--- src/rtl/fifo_arb_pkg.sv ---
// Shared types and width helpers for the FIFO write-port arbiter.
// The debug struct uses fixed 4-bit fields because N and MAX_BURST are both capped at 16.
package fifo_arb_pkg;

   typedef enum logic {
      ARB_IDLE  = 1'b0,
      ARB_BURST = 1'b1
   } arb_state_t;

   typedef struct packed {
      arb_state_t state;
      logic [3:0] rr_ptr;
      logic [3:0] beat_cnt;
   } arb_dbg_t;

   // Counter/index width. This is never below 1, so it is safe for N = 2 or MAX_BURST = 1.
   function automatic int clog2_min1(input int v);
      return (v <= 2) ? 1 : $clog2(v);
   endfunction

endpackage

--- src/rtl/fifo_wr_arbiter_rr_pick.sv ---
// Combinational rotate-priority finder.
// It searches two concatenated copies of req, masked below ptr, so the wrap is implicit.
module rr_pick
   import fifo_arb_pkg::*;
#(
   parameter int N  = 4,
   parameter int IW = 2
) (
   input  logic [N-1:0]  req,
   input  logic [IW-1:0] ptr,
   output logic          any,
   output logic [IW-1:0] idx
);

   logic [2*N-1:0] masked;
   logic [IW:0]    pos;

   always_comb begin
      masked = {req, req} & ({(2*N){1'b1}} << ptr);
      any    = |req;
      pos    = '0;
      for (int i = 2*N-1; i >= 0; i--) begin
         if (masked[i]) pos = (IW+1)'(i);
      end
      // A hit in the upper copy is a wrapped index into the lower copy.
      if (pos >= (IW+1)'(N)) idx = IW'(pos - (IW+1)'(N));
      else                   idx = IW'(pos);
   end

endmodule

--- src/rtl/fifo_wr_arbiter.sv ---
// Round-robin arbiter sharing one FIFO write port among N valid/ready producers.
// Each grant lasts a bounded burst. Priority rotates past the granted lane on release.
module fifo_wr_arbiter
   import fifo_arb_pkg::*;
#(
   parameter int N         = 4,
   parameter int DW        = 8,
   parameter int MAX_BURST = 4,
   localparam int IW       = clog2_min1(N),
   localparam int BW       = clog2_min1(MAX_BURST)
) (
   input  logic          clk,
   input  logic          rst,
   input  logic [N-1:0]  req_valid,
   input  logic [N*DW-1:0] req_data,
   output logic [N-1:0]  req_ready,
   input  logic          fifo_full,
   output logic          fifo_wen,
   output logic [DW-1:0] fifo_data,
   output logic          grant_valid,
   output logic [IW-1:0] grant_id,
   output arb_dbg_t      dbg
);

   // Handshake: a lane byte moves when req_valid[i] & req_ready[i] at a rising edge.
   // req_ready is asserted only for the granted lane, and only while the FIFO is not full.
   arb_state_t    state_q, state_d;
   logic [IW-1:0] rr_ptr_q, rr_ptr_d;
   logic [IW-1:0] gid_q, gid_d;
   logic [BW-1:0] beat_q, beat_d;

   logic          pick_any;
   logic [IW-1:0] pick_idx;
   logic          sel_valid;
   logic [DW-1:0] sel_data;
   logic          rel;

   rr_pick #(.N(N), .IW(IW)) u_pick (
      .req (req_valid),
      .ptr (rr_ptr_q),
      .any (pick_any),
      .idx (pick_idx)
   );

   always_ff @(posedge clk or posedge rst) begin
      if (rst) begin
         state_q  <= ARB_IDLE;
         rr_ptr_q <= '0;
         gid_q    <= '0;
         beat_q   <= '0;
      end else begin
         state_q  <= state_d;
         rr_ptr_q <= rr_ptr_d;
         gid_q    <= gid_d;
         beat_q   <= beat_d;
      end
   end

   always_comb begin
      state_d   = state_q;
      rr_ptr_d  = rr_ptr_q;
      gid_d     = gid_q;
      beat_d    = beat_q;
      req_ready = '0;
      fifo_wen  = 1'b0;
      fifo_data = '0;
      sel_valid = 1'b0;
      sel_data  = '0;
      rel       = 1'b0;

      for (int i = 0; i < N; i++) begin
         if (gid_q == IW'(i)) begin
            sel_valid = req_valid[i];
            sel_data  = req_data[i*DW +: DW];
         end
      end

      case (state_q)
         ARB_IDLE: begin
            if (pick_any) begin
               state_d = ARB_BURST;
               gid_d   = pick_idx;
               beat_d  = '0;
            end
         end
         ARB_BURST: begin
            for (int i = 0; i < N; i++) begin
               req_ready[i] = (gid_q == IW'(i)) && !fifo_full;
            end
            fifo_wen  = sel_valid && !fifo_full;
            fifo_data = sel_data;
            // A full stall keeps the grant and leaves the beat count unchanged.
            if (!sel_valid) begin
               rel = 1'b1;
            end else if (fifo_wen) begin
               if (beat_q == BW'(MAX_BURST-1)) rel = 1'b1;
               else                            beat_d = beat_q + 1'b1;
            end
            if (rel) begin
               state_d  = ARB_IDLE;
               beat_d   = '0;
               rr_ptr_d = (gid_q == IW'(N-1)) ? '0 : gid_q + 1'b1;
            end
         end
         default: state_d = ARB_IDLE;
      endcase
   end

   assign grant_valid  = (state_q == ARB_BURST);
   assign grant_id     = gid_q;
   assign dbg.state    = state_q;
   assign dbg.rr_ptr   = 4'(rr_ptr_q);
   assign dbg.beat_cnt = 4'(beat_q);

endmodule

--- config.mk ---
export PLATFORM = asap7
export DESIGN_NAME = fifo_wr_arbiter
export DESIGN_NICKNAME = d
export VERILOG_FILES = /design/src/rtl/fifo_arb_pkg.sv /design/src/rtl/fifo_wr_arbiter_rr_pick.sv /design/src/rtl/fifo_wr_arbiter.sv
export SDC_FILE = /design/constraint.sdc
export NUM_CORES = 1
export LEC_CHECK = 0
export ABC_AREA = 0
export BUFFER_PORTS_ARGS = -buffer_cell BUFx3_ASAP7_75t_R
export CORE_UTILIZATION = 35
export CORNER = WC
export CTS_CLUSTER_DIAMETER = 30
export DETAILED_ROUTE_END_ITERATION = 10
export GPL_TIMING_DRIVEN = 0
export SYNTH_ARGS = -nofsm -noshare
export SYNTH_HDL_FRONTEND = slang
export SYNTH_SLANG_ARGS = --single-unit
--- constraint.sdc ---
# times in ps, capacitances in fF
create_clock -name clk -period 690 [get_ports clk]
set_clock_uncertainty 15 [all_clocks]
set_input_delay 138 -clock clk [delete_from_list [all_inputs] [get_ports clk]]
set_output_delay 138 -clock clk [all_outputs]
set_load 1 [all_outputs]
--- asap7_excerpts/config.mk ---
# Some lines of asap7/config.mk
# A value set with ?= is a default, which the design's own settings replace.
export DONT_USE_CELLS          = *x1p*_ASAP7* *xp*_ASAP7*
export DONT_USE_CELLS          += SDF* ICG*
export PLACE_DENSITY ?= 0.60
export MIN_ROUTING_LAYER       ?= M2
export MIN_CLK_ROUTING_LAYER   ?= M4
export MAX_ROUTING_LAYER       ?= M7
--- asap7_excerpts/tech.lef ---
# Some lines of asap7/lef/asap7_tech_1x_201209.lef
LAYER M2
  TYPE ROUTING ;
  DIRECTION HORIZONTAL ;
  WIDTH 0.018 ;
  PITCH 0.045 0.036 ;
END M2
LAYER M3
  TYPE ROUTING ;
  DIRECTION VERTICAL ;
  PITCH 0.036 ;
  WIDTH 0.018 ;
END M3
LAYER M4
  TYPE ROUTING ;
  DIRECTION HORIZONTAL ;
  PITCH 0.048 ;
  WIDTH 0.024 ;
END M4
LAYER M5
  TYPE ROUTING ;
  DIRECTION VERTICAL ;
  PITCH 0.048 ;
  WIDTH 0.024 ;
END M5
LAYER M6
  TYPE ROUTING ;
  DIRECTION HORIZONTAL ;
  PITCH 0.064 ;
  WIDTH 0.032 ;
END M6
LAYER M7
  TYPE ROUTING ;
  DIRECTION VERTICAL ;
  PITCH 0.064 ;
  WIDTH 0.032 ;
  TYPE ROUTING ;
  DIRECTION VERTICAL ;
END M7
# Some lines of asap7/lef/asap7sc7p5t_28_R_1x_220121a.lef
SITE asap7sc7p5t
  CLASS CORE ;
  SIZE 0.054 BY 0.270 ;
END asap7sc7p5t
--- asap7_excerpts/setRC.tcl ---
# Some lines of asap7/setRC.tcl
# kohm/um and fF/um, for estimates until the routed wires are extracted.
set_layer_rc -layer M2 -resistance 4.62311E-02 -capacitance 1.84542E-01
set_layer_rc -layer M3 -resistance 3.63251E-02 -capacitance 1.53955E-01
set_layer_rc -layer M4 -resistance 2.03083E-02 -capacitance 1.89434E-01
set_layer_rc -layer M5 -resistance 1.93005E-02 -capacitance 1.71593E-01
set_layer_rc -layer M6 -resistance 1.18619E-02 -capacitance 1.76146E-01
set_layer_rc -layer M7 -resistance 1.25311E-02 -capacitance 1.47030E-01
set_wire_rc -signal -resistance 3.23151E-02 -capacitance 1.73323E-01
set_wire_rc -clock -resistance 5.13971E-02 -capacitance 1.44549E-01
--- asap7_excerpts/cells.lib ---
/* Excerpt of the cell library that the flow read, with its values unchanged. Cells: for some kinds
   of gate, the type with the most instances after synthesis (run 1). It also covers part of the
   worst setup path after synthesis (run 1). Delay tables are given for some arcs of that path, cut
   to the rows and columns near its slews and loads. Of an arc's conditions, only those that set its
   delay on the path are kept. Units and nominal conditions, the same in each file, are given once.
   Everything else is left out. */
/* asap7/lib/NLDM/asap7sc7p5t_AO_RVT_SS_nldm_211120.lib.gz */
library (asap7sc7p5t_AO_RVT_SS_nldm_211120) {
  delay_model : table_lookup;
  capacitive_load_unit (1,ff);
  leakage_power_unit : "1pW";
  time_unit : "1ps";
  voltage_unit : "1V";
  nom_temperature : 100;
  nom_voltage : 0.63;
  operating_conditions (PVT_0P63V_100C) {
    process : 1;
    temperature : 100;
    voltage : 0.63;
  }
  lu_table_template (delay_template_7x7_x1) {
    variable_1 : input_net_transition;
    variable_2 : total_output_net_capacitance;
  }
  cell (AO21x1_ASAP7_75t_R) {
    area : 0.08748;
    leakage_power () {
      value : 1595.57;
    }
    pin (Y) {
      direction : output;
      function : "(A1 * A2) + (B)";
      timing () {
        related_pin : "B";
        timing_sense : positive_unate;
        timing_type : combinational;
        when : "(!A1 * A2)";
        cell_fall (delay_template_7x7_x1) {
          index_1 ("5, 10");
          index_2 ("0.72, 1.44");
          values ( \
            "31.2939, 35.9284", \
            "32.5565, 37.1781" \
          );
        }
      }
    }
    pin (A1) {
      direction : input;
      capacitance : 0.514506;
    }
    pin (A2) {
      direction : input;
      capacitance : 0.528252;
    }
    pin (B) {
      direction : input;
      capacitance : 0.529141;
    }
  }
}
/* asap7/lib/NLDM/asap7sc7p5t_INVBUF_RVT_SS_nldm_220122.lib.gz */
library (asap7sc7p5t_INVBUF_RVT_SS_nldm_211120) {
  lu_table_template (delay_template_7x7_x1) {
    variable_1 : input_net_transition;
    variable_2 : total_output_net_capacitance;
  }
  cell (BUFx2_ASAP7_75t_R) {
    area : 0.0729;
    leakage_power () {
      value : 1885.9;
    }
    pin (Y) {
      direction : output;
      function : "A";
    }
    pin (A) {
      direction : input;
      capacitance : 0.5065;
    }
  }
  cell (BUFx6f_ASAP7_75t_R) {
    area : 0.1458;
    pin (Y) {
      direction : output;
      function : "A";
      timing () {
        related_pin : "A";
        timing_sense : positive_unate;
        timing_type : combinational;
        cell_fall (delay_template_7x7_x1) {
          index_1 ("20, 40");
          index_2 ("2.88, 5.76, 11.52");
          values ( \
            "28.8082, 32.1925, 37.8381", \
            "35.6888, 39.0962, 44.7122" \
          );
        }
      }
    }
    pin (A) {
      direction : input;
      capacitance : 1.11924;
    }
  }
  cell (INVx1_ASAP7_75t_R) {
    area : 0.04374;
    leakage_power () {
      value : 707.158;
    }
    pin (Y) {
      direction : output;
      function : "!A";
    }
    pin (A) {
      direction : input;
      capacitance : 0.578766;
    }
  }
}
/* asap7/lib/NLDM/asap7sc7p5t_OA_RVT_SS_nldm_211120.lib.gz */
library (asap7sc7p5t_OA_RVT_SS_nldm_211120) {
  lu_table_template (delay_template_7x7_x1) {
    variable_1 : input_net_transition;
    variable_2 : total_output_net_capacitance;
  }
  cell (OA211x2_ASAP7_75t_R) {
    area : 0.11664;
    pin (Y) {
      direction : output;
      function : "(A1 * B * C) + (A2 * B * C)";
      timing () {
        related_pin : "B";
        timing_sense : positive_unate;
        timing_type : combinational;
        when : "(A1 * A2 * C)";
        cell_fall (delay_template_7x7_x1) {
          index_1 ("5, 10, 20");
          index_2 ("1.44, 2.88, 5.76");
          values ( \
            "52.6754, 58.8834, 68.6641", \
            "54.3689, 60.5942, 70.3764", \
            "57.5715, 63.7942, 73.5612" \
          );
        }
      }
    }
    pin (A1) {
      direction : input;
      capacitance : 0.452518;
    }
    pin (A2) {
      direction : input;
      capacitance : 0.481403;
    }
    pin (B) {
      direction : input;
      capacitance : 0.364942;
    }
    pin (C) {
      direction : input;
      capacitance : 0.375156;
    }
  }
}
/* asap7/lib/NLDM/asap7sc7p5t_SEQ_RVT_SS_nldm_220123.lib */
library (asap7sc7p5t_SEQ_RVT_SS_nldm_220123) {
  lu_table_template (delay_template_7x7) {
    variable_1 : input_net_transition;
    variable_2 : total_output_net_capacitance;
  }
  cell (DFFASRHQNx1_ASAP7_75t_R) {
    area : 0.37908;
    pin (QN) {
      direction : output;
      function : "IQN";
      timing () {
        related_pin : "CLK";
        timing_sense : non_unate;
        timing_type : rising_edge;
        cell_fall (delay_template_7x7) {
          index_1 ("5, 10");
          index_2 ("2.88, 5.76, 11.52, 23.04");
          values ( \
            "103.894, 124.444, 157.11, 215.258", \
            "105.75, 126.286, 158.988, 217.08" \
          );
        }
      }
    }
    pin (CLK) {
      direction : input;
      capacitance : 0.433982;
    }
    pin (D) {
      direction : input;
      capacitance : 0.527811;
    }
    pin (RESETN) {
      direction : input;
      capacitance : 0.704025;
    }
    pin (SETN) {
      direction : input;
      capacitance : 1.02641;
    }
    ff (IQN,IQNN) {
      clear : "!SETN";
      clocked_on : "CLK";
      next_state : "!D";
      preset : "!RESETN";
    }
  }
}
/* asap7/lib/NLDM/asap7sc7p5t_SIMPLE_RVT_SS_nldm_211120.lib.gz */
library (asap7sc7p5t_SIMPLE_RVT_SS_nldm_211120) {
  lu_table_template (delay_template_7x7_x1) {
    variable_1 : input_net_transition;
    variable_2 : total_output_net_capacitance;
  }
  cell (AND2x2_ASAP7_75t_R) {
    area : 0.08748;
    leakage_power () {
      value : 2258.46;
    }
    pin (Y) {
      direction : output;
      function : "(A * B)";
    }
    pin (A) {
      direction : input;
      capacitance : 0.447496;
    }
    pin (B) {
      direction : input;
      capacitance : 0.490388;
    }
  }
  cell (AND2x4_ASAP7_75t_R) {
    area : 0.1458;
    pin (Y) {
      direction : output;
      function : "(A * B)";
      timing () {
        related_pin : "A";
        timing_sense : positive_unate;
        timing_type : combinational;
        cell_fall (delay_template_7x7_x1) {
          index_1 ("5, 10, 20");
          index_2 ("2.88, 5.76");
          values ( \
            "28.6154, 33.2683", \
            "30.2668, 34.9419", \
            "33.8165, 38.4801" \
          );
        }
      }
    }
    pin (A) {
      direction : input;
      capacitance : 0.952813;
    }
    pin (B) {
      direction : input;
      capacitance : 0.914873;
    }
  }
}
# == After elaboration in Yosys (flattened, before gate mapping) ==
# Index checks and enable logic that the tools add are counted.
# word_totals
word_cells,64
regBits,7
# op_classes
bitwise_logic,2
reduce_logical,11
order_cmp,1
n_eq_ne,8
add_sub_neg,3
n_shift,1
mux,34
# ops
op,count
$mux W8,5
$mux W3,8
$mux W2,7
$mux W1,11
$and A8 B8 Y8,1
$shl A8 B2 Y8 const A,1
$eq A2 B2 Y1 const B,3
$ne A3 B1 Y1 const B,2
$logic_and A1 B1 Y1,5
$add A2 B1 Y2 const B,2
$mux W4,1
$pmux W2 S2,1
$reduce_and A2 Y1,2
$reduce_and A4 Y1,1
$reduce_or A4 Y1,1
$ge A3 B3 Y1 const B,1
$ne A3 B2 Y1 const B,1
$eq A2 B1 Y1 const B,1
$logic_not A2 Y1,1
$ne A2 B2 Y1 const B,1
$pmux W1 S2,1
$sub A2 B1 Y2 const B,1
$logic_not A1 Y1,1
$not A1 Y1,1

# == Logic depth before layout (Yosys ltp) ==
# Gate-level depths: netlist (run 1).
# depth
ltp_word,12
mapped_depth,6

# == Hierarchy ==
# Synthesis (run 1) repeated with hierarchy kept, for this count alone.
# unflattened
cells_unflattened,140
hier_area_um2,14.974
# by_module_without_submodules
module,n_inst,area_per_inst_um2,cells_per_inst
fifo_wr_arbiter,1,13.764,127
rr_pick,1,1.210,13

# == Least setup slack after synthesis (run 1) ==
# OpenSTA, ideal clock, no wires.
# synth_path
path_type,reg2out
from,"register gid_q[1], in the netlist grant_id[1]"
to,output port fifo_data[1]
slack_ps,187.6
arrival_time_ps,349.4
required_time_ps,537.0
path_stages_with_launch,7
cell_sequence,DFFASRHQNx1 > BUFx12f > AND2x4 > AO21x1 > OR2x2 > OA211x2 > BUFx6f
# synth_via
elab_chain_len,6
# synth_rtl
element,line_no,source
from (decl),fifo_wr_arbiter.sv:29,"logic [IW-1:0] gid_q, gid_d;"
from (signal assigned),fifo_wr_arbiter.sv:54,gid_q <= gid_d;
$logic_not A2 Y1,fifo_wr_arbiter.sv:72,if (gid_q == IW'(i)) begin
$mux W8 (3 in a row),fifo_wr_arbiter.sv:72,
$mux W8 *,fifo_wr_arbiter.sv:72,
$mux W8 *,fifo_wr_arbiter.sv:78,case (state_q)
to (decl),fifo_wr_arbiter.sv:19,"output logic [DW-1:0] fifo_data,"
# Every way passes the cells marked *; elsewhere a longest branch is shown, timed or not.

# == Worst setup path after layout (run 1) ==
# Same ends and word-level chain as after synthesis.

# == The excerpt's cells in the synthesized netlist (run 1) ==
# synth_cell_usage
cell,count,area_um2
AO21x1,17,1.487
AND2x2,16,1.400
BUFx2,13,0.948
INVx1,12,0.525
OA211x2,11,1.283
DFFASRHQNx1,7,2.654
BUFx6f,3,0.437
AND2x4,1,0.146
other types (22),60,6.240
total,140,15.119

# == Worst setup path after synthesis (run 1), arc by arc ==
# OpenSTA, ideal clock, no wires.
# synth_launch
path_type,reg2out
launch_clock_arrival_ps,0.0
# synth_path_arcs
cell,arc,edge_in_out,input_slew_ps,fanout,load_cap_fF,cell_delay_ps
DFFASRHQNx1,CLK to QN,rise to fall,0.0,9,6.34,125.9
BUFx12f,A to Y,fall to fall,92.3,10,7.53,49.1
AND2x4,A to Y,fall to fall,18.0,1,0.53,29.3
AO21x1,B to Y,fall to fall,9.4,1,0.49,30.9
OR2x2,B to Y,fall to fall,13.1,1,0.36,32.9
OA211x2,B to Y,fall to fall,12.5,1,1.12,53.8
BUFx6f,A to Y,fall to fall,22.9,1,1.00,27.6
# synth_path_end
arrival_time_ps,349.4
required_time_ps,537.0
slack_ps,187.6

==> impl_metrics.env, run 1 <==
export IMPL_outcome="complete, no violations"
export IMPL_power_leakage_nw=278
export IMPL_detail_route_drc_violations=0
export IMPL_path_clk_slew_ps=21
export IMPL_die_width_um=8.57
export IMPL_post_synth_arst_share_pct=100
export IMPL_fillerInstances=251
export IMPL_wl_per_cell_um=1.54
export IMPL_synth_top_area_cell="DFFASRHQNx1_ASAP7_75t_R"
export IMPL_worst_r2r_endpoint="beat_q[1]$_DFFE_PP0P_"
export IMPL_setup_violations_final=0
export IMPL_timing_max_transition_violations_final=0
export IMPL_crit_chain="BUFx12f, AND2x4, AO21x1, OR2x2, OA211x2, BUFx6f, BUFx3"
export IMPL_critPathArrivalTime_ps=453
export IMPL_postCtsResizedCells=0
export IMPL_postLayoutCoreUtil_pct=52.8
export IMPL_detailroute_wirelength_m4_um=26
export IMPL_detail_route_first_pass_iterations=2
export IMPL_first_global_vias=1496
export IMPL_finish_net_count=252
export IMPL_synth_comb_area_leader="simple AND/OR/NAND/NOR gates"
export IMPL_start_util_pct=35.7
export IMPL_synth_largest_type_area_fraction_pct=17.6
export IMPL_peakVddDrop_v=0.00104
export IMPL_tritoncts="done"
export IMPL_gp_congestion=0.495
export IMPL_core_area_um2=42.3
export IMPL_critical_path_max_stage_delay_ps=142
export IMPL_clock_tree_root_cell="BUFx2_ASAP7_75t_R"
export IMPL_drive_above_1_share_pct=60.8
export IMPL_synth_compound_gate_area_share_pct=28.5
export IMPL_cts_repair_timing_setup_buffer_count=0
export IMPL_timing_final_ws_setup_ps=84.3
export IMPL_regToRegStartpoint="grant_id[1]$_DFFE_PP0P_"
export IMPL_most_instantiated_cells_after_synthesis="AO21x1_ASAP7_75t_R (17), AND2x2_ASAP7_75t_R (16), BUFx2_ASAP7_75t_R (13)"
export IMPL_worst_slew_margin_rel_pct=57.1
export IMPL_hold_path_class="in -> async"
export IMPL_yosys_area_share_adder_pct=0
export IMPL_critPathTopFamily="flip-flops"
export IMPL_crit_path_buf_inv_count=3
export IMPL_netlist_top_cells_area="DFFASRHQNx1_ASAP7_75t_R (18%), AO21x1_ASAP7_75t_R (9.8%), AND2x2_ASAP7_75t_R (9.3%), OA211x2_ASAP7_75t_R (8.5%), BUFx2_ASAP7_75t_R (6.3%)"
export IMPL_routed_wirelength_um=400
export IMPL_grt_remaining_overflow=0
export IMPL_wl_m2_um=154
export IMPL_layoutNonFillerInstCount=260
export IMPL_synthesis_instances=140
export IMPL_cp_max_fo=10
export IMPL_finalSetupTns_ps=0
export IMPL_htree_levels=1
export IMPL_reported_max_cap_violation_count=0
export IMPL_worstSetupPathType="reg -> out"
export IMPL_die_h_um=8.57
export IMPL_numCtsBuffers=3
export IMPL_input_output_buffers=59
export IMPL_timing_reg2reg_worst_path_depth=6
export IMPL_yosys_area_share_xor_xnor_pct=2.12
export IMPL_syn_area_um2=15.1
export IMPL_floorplan_rows=24
export IMPL_slew_at_the_pin_closest_to_its_max_slew_limit_ps=137
export IMPL_period_needed_ps=606
export IMPL_synthSimpleGateAreaFrac_pct=30.5
export IMPL_yosysMostFrequentCell="AO21x1_ASAP7_75t_R"
export IMPL_detailedPlace_worstSlack_ps=141
export IMPL_global_route_usage_total_pct=6.76
export IMPL_critical_path_slowest_cell="DFFASRHQNx1_ASAP7_75t_R"
export IMPL_critical_path_endpoint_type="output pin"
export IMPL_dp_hpwl_um=331
export IMPL_antenna_cells_inserted=0
export IMPL_viasPerCell=5.57
export IMPL_routed_wl_m3_um=196
export IMPL_hold_viol_final=0
export IMPL_clock_fmax_ghz=1.65
export IMPL_mean_cell_area_of_the_mapped_netlist_um2=0.108
export IMPL_synth_top_flop_cell="DFFASRHQNx1_ASAP7_75t_R"
export IMPL_grt_start_max_net_pins=12
export IMPL_seq_area_frac_synth_pct=17.6
export IMPL_startpoint_type="flip-flop"
export IMPL_tritoncts_num_sinks=7
export IMPL_multi_input_area_um2=9.24
export IMPL_sequential_cell_area_um2=2.65
export IMPL_yosysWarnings=1
export IMPL_clk_latency_ps=53
export IMPL_first_pass_grt_wire_length_um=658
export IMPL_postSynthRegisterBits=7
export IMPL_floorplan_die_area_um2=73.5
export IMPL_holdBufCountCts=0
export IMPL_final_period_utilization_pct=87.8
export IMPL_io_pins=64
export IMPL_timing_reg2reg_setup_slack_ps=273
export IMPL_layout_area_overhead_vs_synth_pct=47.9
export IMPL_synth_cell_type_count=30
export IMPL_numPlacedInstances=256
export IMPL_postRouteAntennaNets=0
export IMPL_cp_required_ps=537
export IMPL_rsz_0062_raised_after_global_routing="no"
export IMPL_clock_tree_buffer_depth=2
export IMPL_dr_first_iter_drc_count=21
export IMPL_cellPowerDensity_nw_per_um2=6970
export IMPL_vias=1449
==> routing by layer <==
metal  vias to the layer above  track usage (%)  share of wire [%]
M7                           -                0                  0
M6                           0                0                  0
M5                           0             2.30                5.8
M4                          37             1.10                6.5
M3                          98             15.0                 49
M2                         717             13.9                 39
M1                         597                -                  -
==> cells by family after synthesis <==
group,count (synthesis)
simple gates,50
compound gates,41
buf+inv,38
flops,7
xor+xnor,2
other cells,2
==> per-stage QoR <==
stage          area (µm²)  hold slack (ps)  power, mW
6_report             22.4             82.8      0.156
5_1_grt              22.4             85.4      0.163
4_1_cts              22.4             83.3      0.157
3_5_place_dp         22.1              125      0.149
3_3_place_gp         22.1              118      0.148
2_1_floorplan        15.5              106      0.115
==> layout make-up <==
| class | count | share of cell area (%) |
|---|---|---|
| tie | 11 | 2.15 |
| inverter | 13 | 2.61 |
| buffer | 25 | 11.4 |
| clock buffer | 4 | 1.30 |
| tap | 48 | 6.26 |
| sequential | 7 | 11.9 |
| timing repair buffer | 59 | 23.1 |
| multi-input combinational | 93 | 41.3 |
==> worst reg2reg max path, delay by kind of cell, from the launching register on <==
| kind | cells | stage delay, ps |
|---|---|---|
| flops | 1 | 140 |
| compound gates | 3 | 129 |
| buf+inv | 2 | 83 |
| simple gates | 1 | 19 |
==> state kept, by name, indices dropped and copies added, names as in the netlist <==
signal	count
rr_ptr_q	2
grant_id	2
grant_valid	1
beat_q	2
==> how the worst max path moves through the flow <==
stage / from / endpoint / slack (ps) / cells after the start
final: grant_id[1]$_DFFE_PP0P_ / fifo_data[1] / 84 / 7
after global routing: grant_id[1]$_DFFE_PP0P_ / fifo_data[1] / 71 / 7
after CTS: grant_id[1]$_DFFE_PP0P_ / fifo_data[1] / 81 / 7
after detailed placement: grant_id[1]$_DFFE_PP0P_ / fifo_data[1] / 141 / 7
after global placement: grant_id[1]$_DFFE_PP0P_ / fifo_data[1] / 143 / 7
after floorplan: grant_id[1]$_DFFE_PP0P_ / fifo_data[1] / 188 / 6
==> where the power goes <==
part	leakage [nW]	internal (mW)	switching (mW)
Sequential	16.6	0.0152	0.00703
Clock	3.77	0.00452	0.00307
Combinational	258	0.0792	0.0466
Total	278	0.0989	0.0567
==> layout by cell type, fill, tap and decap left out, drive strengths merged <==
cell       count
AND4           1
OR3            3
AOI21          2
NAND2          6
BUF           88
AO22           2
OA211         11
OR4            6
AND2          17
OR2            8
NOR3           1
DFFASRHQN      7
OA21           2
NOR2           5
AND3           3
OAI21          2
INV           13
AO221          1
AO32           4
AO21          17
XNOR2          1
XOR2           1
TIELO          4
TIEHI          7
No activity file was read; power rests on OpenSTA's default activity.
==> inputs of run 2 (changes only) <==
BUFFER_PORTS_ARGS = -buffer_cell BUFx4_ASAP7_75t_R   (was -buffer_cell BUFx3_ASAP7_75t_R)
==> run 2 against run 1 <==
Highest routed layer unchanged. Sequential cell count unchanged. Critical endpoint unchanged. Critical path depth is the same. Via count rose by 1.8%. First-iteration DRC count rose to 2.7 times the previous value. Largest cell class unchanged. Non-clock buffer count unchanged.
==> impl_metrics.env, run 2 (synthesis results as in run 1) <==
export IMPL_outcome="complete, no violations"
export IMPL_whs_ps=96.3
export IMPL_commonest_cells_after_routing_fill_and_taps_aside="BUFx4_ASAP7_75t_R (59), BUFx2_ASAP7_75t_R (17), AO21x1_ASAP7_75t_R (17)"
export IMPL_wl_per_cell_um=1.55
export IMPL_path_clk_slew_ps=21
export IMPL_cp_required_ps=537
export IMPL_stdcell_area_um2=23.2
export IMPL_gp_congestion=0.497
export IMPL_hold_viol_final=0
export IMPL_viasPerCell=5.67
export IMPL_tritoncts_num_sinks=7
export IMPL_timing_max_transition_violations_final=0
export IMPL_layout_cells_most_common="BUFx4_ASAP7_75t_R"
export IMPL_period_needed_ps=620
export IMPL_htree_levels=1
export IMPL_slew_at_the_pin_closest_to_its_max_slew_limit_ps=140
export IMPL_startpoint_type="flip-flop"
export IMPL_die_h_um=8.57
export IMPL_cts_repair_timing_setup_buffer_count=0
export IMPL_drive_above_1_share_pct=60.8
export IMPL_critical_path_endpoint_type="output pin"
export IMPL_io_pins=64
export IMPL_cellPowerDensity_nw_per_um2=6890
export IMPL_detailroute_wirelength_m4_um=28
export IMPL_clk_latency_ps=53
export IMPL_placed_cell_area_um2=22.9
export IMPL_first_pass_grt_wire_length_um=659
export IMPL_vias=1475
export IMPL_clock_fmax_ghz=1.61
export IMPL_worst_slew_margin_rel_pct=56.2
export IMPL_setup_violations_final=0
export IMPL_power_leakage_nw=296
export IMPL_grt_start_max_net_pins=12
export IMPL_detail_route_drc_violations=0
export IMPL_peakVddDrop_v=0.00102
export IMPL_first_global_vias=1507
export IMPL_antenna_cells_inserted=0
export IMPL_input_output_buffers=59
export IMPL_critPathArrivalTime_ps=467
export IMPL_core_area_um2=42.3
export IMPL_grt_remaining_overflow=0
export IMPL_hold_path_class="in -> async"
export IMPL_routed_wirelength_um=402
export IMPL_worstSetupPathType="reg -> out"
export IMPL_routed_wl_m3_um=190
export IMPL_finalSetupTns_ps=0
export IMPL_start_util_pct=35.7
export IMPL_postCtsResizedCells=0
export IMPL_p_total_mw=0.160
export IMPL_floorplan_rows=24
export IMPL_dp_hpwl_um=333
export IMPL_tritoncts="done"
export IMPL_dr_first_iter_drc_count=56
export IMPL_wl_m2_um=158
export IMPL_numCtsBuffers=3
export IMPL_clock_tree_root_cell="BUFx2_ASAP7_75t_R"
export IMPL_postRouteAntennaNets=0
export IMPL_holdBufCountCts=0
export IMPL_layout_area_overhead_vs_synth_pct=53.6
export IMPL_clock_tree_buffer_depth=2
export IMPL_finish_net_count=252
export IMPL_global_route_usage_total_pct=6.69
export IMPL_die_width_um=8.57
export IMPL_cp_max_fo=10
export IMPL_rsz_0062_raised_after_global_routing="no"
export IMPL_final_period_utilization_pct=89.9
export IMPL_reported_max_cap_violation_count=0
export IMPL_detail_route_first_pass_iterations=4
export IMPL_floorplan_die_area_um2=73.5
export IMPL_postLayoutCoreUtil_pct=54.9
-- run 2: changes by cell type in the layout (fill, tap and decap cells not counted) --
cell               before  now
BUFx4_ASAP7_75t_R       0   59
BUFx3_ASAP7_75t_R      65    6
-- run 2: path summary, 6_finish.rpt --
check	slack [ps]	cells past startpoint	startpoint	to
hold / removal	96	2	rst	beat_q[0]$_DFFE_PP0P_
setup / recovery	70	7	grant_id[1]$_DFFE_PP0P_	fifo_data[1]
max in group asynchronous	539	2	rst	grant_id[0]$_DFFE_PP0P_
hold reg to reg	121	2	rr_ptr_q[0]$_DFFE_PP0P_	rr_ptr_q[0]$_DFFE_PP0P_
setup reg to reg	279	6	grant_id[1]$_DFFE_PP0P_	beat_q[1]$_DFFE_PP0P_
min in group clk	121	2	rr_ptr_q[0]$_DFFE_PP0P_	rr_ptr_q[0]$_DFFE_PP0P_
-- run 2: layout make-up --
type                            count  area (µm²)
Buffer                             25        2.55
Fill cell                         261        19.1
Tap cell                           48        1.40
Inverter                           13       0.583
Sequential cell                     7        2.65
Tie cell                           11       0.481
Timing Repair Buffer               59        6.02
Multi-Input combinational cell     93        9.24
Clock buffer                        4       0.292
-- run 2: where the power goes --
group / total, mW / internal, mW / switching, mW
Clock: 0.00765 / 0.00452 / 0.00312
Combinational: 0.130 / 0.0836 / 0.0462
Sequential: 0.0222 / 0.0152 / 0.00700
Total: 0.160 / 0.103 / 0.0563
-- run 2: stage by stage --
stage          setup WS (ps)  instances
6_report                70.0        260
3_3_place_gp             129        256
4_1_cts                 64.8        260
3_5_place_dp             126        256
2_1_floorplan            188        149
5_1_grt                 52.7        260
-- run 2: per-layer routing --
layer	GRT usage, %	share of wire (%)
M2	15.1	39
M3	13.5	47
M4	1.15	7.0
M5	2.47	5.7
M6	0	0
M7	0	0
-- run 2: worst max-delay path: stages (launching register included) --
cell,delay (ps)
DFFASRHQNx1_ASAP7_75t_R,143
BUFx12f_ASAP7_75t_R,54
AND2x4_ASAP7_75t_R,30
AO21x1_ASAP7_75t_R,32
OR2x2_ASAP7_75t_R,33
OA211x2_ASAP7_75t_R,54
BUFx6f_ASAP7_75t_R,27
BUFx4_ASAP7_75t_R,37
==> inputs of run 3 (changes only) <==
ABC_AREA = 1   (was 0)
PLACE_DENSITY = 0.66   (was unset)
==> run 3 against run 2 <==
Clock-buffer cell count unchanged. Die area fell by 5.5%. Final area is 4.9% lower.
==> impl_metrics.env, run 3 <==
export IMPL_postCtsResizedCells=0
export IMPL_routed_wirelength_um=358
export IMPL_worst_slew_margin_rel_pct=70.8
export IMPL_first_pass_grt_wire_length_um=575
export IMPL_rsz_0062_raised_after_global_routing="no"
export IMPL_htree_levels=1
export IMPL_viasPerCell=5.29
export IMPL_timing_reg2reg_setup_slack_ps=333
export IMPL_stdcell_area_um2=22.1
export IMPL_drive_above_1_share_pct=55.3
export IMPL_syn_area_um2=14.0
export IMPL_layout_cells_most_common="BUFx4_ASAP7_75t_R"
export IMPL_commonest_cells_after_routing_fill_and_taps_aside="BUFx4_ASAP7_75t_R (59), AO22x1_ASAP7_75t_R (16), INVx1_ASAP7_75t_R (13)"
export IMPL_synth_top_flop_cell="DFFASRHQNx1_ASAP7_75t_R"
export IMPL_wl_m2_um=139
export IMPL_tritoncts="done"
export IMPL_grt_remaining_overflow=0
export IMPL_netlist_top_cells_area="DFFASRHQNx1_ASAP7_75t_R (19%), AO22x1_ASAP7_75t_R (15%), OA21x2_ASAP7_75t_R (7.3%), NAND3x1_ASAP7_75t_R (6.9%), OAI21x1_ASAP7_75t_R (5.8%)"
export IMPL_peakVddDrop_v=0.00145
export IMPL_yosysMostFrequentCell="AO22x1_ASAP7_75t_R"
export IMPL_power_leakage_nw=273
export IMPL_synth_cell_type_count=28
export IMPL_whs_endpoint="beat_q[0]$_DFFE_PP0P_"
export IMPL_postRouteAntennaNets=0
export IMPL_placed_cell_area_um2=21.8
export IMPL_clock_tree_root_cell="BUFx2_ASAP7_75t_R"
export IMPL_io_pins=64
export IMPL_finalSetupTns_ps=0
export IMPL_hold_path_cell_count=1
export IMPL_input_output_buffers=59
export IMPL_wl_per_cell_um=1.53
export IMPL_cp_max_fo=9
export IMPL_cp_required_ps=537
export IMPL_die_width_um=8.33
export IMPL_first_global_vias=1205
export IMPL_path_clk_slew_ps=24
export IMPL_setup_violations_final=0
export IMPL_finish_net_count=228
export IMPL_clock_fmax_ghz=1.84
export IMPL_detailroute_wirelength_m4_um=63
export IMPL_most_instantiated_cells_after_synthesis="AO22x1_ASAP7_75t_R (16), INVx1_ASAP7_75t_R (13), OA21x2_ASAP7_75t_R (10)"
export IMPL_outcome="complete, no violations"
export IMPL_tritoncts_num_sinks=7
export IMPL_post_synth_arst_share_pct=100
export IMPL_p_total_mw=0.138
export IMPL_worst_r2r_endpoint="rr_ptr_q[1]$_DFFE_PP0P_"
export IMPL_synth_largest_type_area_fraction_pct=18.9
export IMPL_numCtsBuffers=3
export IMPL_clk_latency_ps=54
export IMPL_dp_hpwl_um=319
export IMPL_grt_start_max_net_pins=12
export IMPL_holdBufCountCts=0
export IMPL_antenna_cells_inserted=0
export IMPL_hold_path_class="reg -> reg"
export IMPL_worstSetupPathType="reg -> out"
export IMPL_synth_top_area_cell="DFFASRHQNx1_ASAP7_75t_R"
export IMPL_postLayoutCoreUtil_pct=56.8
export IMPL_start_util_pct=36.1
export IMPL_synthesis_instances=116
export IMPL_dr_first_iter_drc_count=27
export IMPL_period_needed_ps=544
export IMPL_cellPowerDensity_nw_per_um2=6230
export IMPL_gp_congestion=0.551
export IMPL_clock_tree_buffer_depth=2
export IMPL_die_h_um=8.33
export IMPL_timing_reg2reg_worst_path_depth=8
export IMPL_floorplan_die_area_um2=69.4
export IMPL_slew_at_the_pin_closest_to_its_max_slew_limit_ps=93.5
export IMPL_timing_max_transition_violations_final=0
export IMPL_critPathArrivalTime_ps=391
export IMPL_regToRegStartpoint="grant_id[0]$_DFFE_PP0P_"
export IMPL_routed_wl_m3_um=144
export IMPL_detail_route_drc_violations=0
export IMPL_whs_ps=89.4
export IMPL_hold_path_start="beat_q[0]$_DFFE_PP0P_"
export IMPL_floorplan_rows=23
export IMPL_layout_area_overhead_vs_synth_pct=57.3
export IMPL_hold_viol_final=0
export IMPL_postSynthRegisterBits=7
export IMPL_critical_path_endpoint_type="output pin"
export IMPL_mean_cell_area_of_the_mapped_netlist_um2=0.121
export IMPL_startpoint_type="flip-flop"
export IMPL_cts_repair_timing_setup_buffer_count=0
export IMPL_yosysWarnings=1
export IMPL_seq_area_frac_synth_pct=18.9
export IMPL_vias=1239
export IMPL_reported_max_cap_violation_count=0
export IMPL_global_route_usage_total_pct=6.59
export IMPL_final_period_utilization_pct=78.9
export IMPL_core_area_um2=38.9
export IMPL_detail_route_first_pass_iterations=3
==> run 3: cell count changes in the layout (fill, tap and decap cells not counted), moves of 7 or more <==
| cell | before | now |
|---|---|---|
| AND2x2_ASAP7_75t_R | 16 | 9 |
| OA21x2_ASAP7_75t_R | 2 | 10 |
| OR2x2_ASAP7_75t_R | 8 | 0 |
| AO22x1_ASAP7_75t_R | 2 | 16 |
| OA211x2_ASAP7_75t_R | 11 | 0 |
| AO21x1_ASAP7_75t_R | 17 | 1 |
==> run 3: logic make-up after synthesis <==
kind of cell	count (synthesis)	synth area share (%)
simple gates	38	30.4
buf+inv	28	15.0
compound gates	40	34.0
flops	7	18.9
xor+xnor	1	1.14
other cells	2	0.623
==> run 3: layout make-up <==
cell class | count | area (µm²)
Fill cell | 229 | 16.8
Multi-Input combinational cell | 79 | 9.20
Timing Repair Buffer | 59 | 6.02
Sequential cell | 7 | 2.65
Tap cell | 46 | 1.34
Buffer | 10 | 1.12
Inverter | 18 | 0.977
Tie cell | 11 | 0.481
Clock buffer | 4 | 0.292
==> run 3: worst max-delay path: stages (launching register included) <==
cell and delay [ps]:
DFFASRHQNx1_ASAP7_75t_R 105, BUFx12f_ASAP7_75t_R 41, INVx4_ASAP7_75t_R 20, NOR2x1_ASAP7_75t_R 40, AO22x1_ASAP7_75t_R 54, OA21x2_ASAP7_75t_R 37
BUFx4_ASAP7_75t_R 39
==> run 3: power by group <==
part	switching, mW	leakage, nW	total (mW)	internal [mW]
registers	0.00339	15.7	0.0187	0.0153
logic	0.0517	254	0.111	0.0589
clock network	0.00333	3.77	0.00786	0.00453
total	0.0585	273	0.138	0.0788
==> run 3: worst max path at each step <==
stage                                  startpoint            to  slack, ps  cells past startpoint
final                     grant_id[1]$_DFFE_PP0P_  fifo_data[7]        146                      6
after global routing      grant_id[1]$_DFFE_PP0P_  fifo_data[7]        129                      6
after CTS                 grant_id[1]$_DFFE_PP0P_  fifo_data[2]        144                      6
after detailed placement             req_valid[0]      fifo_wen        182                      7
after global placement               req_valid[0]      fifo_wen        183                      7
after floorplan           grant_id[0]$_DFFE_PP0P_  fifo_data[0]        261                      5
==> run 3: stage by stage <==
step / worst slack (ps) / instances
6_report: 146 / 234
3_5_place_dp: 182 / 230
2_1_floorplan: 261 / 125
3_3_place_gp: 183 / 230
5_1_grt: 129 / 234
4_1_cts: 144 / 234
==> run 3: routing by layer <==
| layer | global-route usage (%) | vias up | share of wire (%) |
|---|---|---|---|
| M1 | - | 519 | - |
| M2 | 15.7 | 628 | 39 |
| M3 | 11.7 | 78 | 40 |
| M4 | 2.96 | 14 | 18 |
| M5 | 1.97 | 0 | 2.8 |
| M6 | 0 | 0 | 0 |
| M7 | 0 | - | 0 |
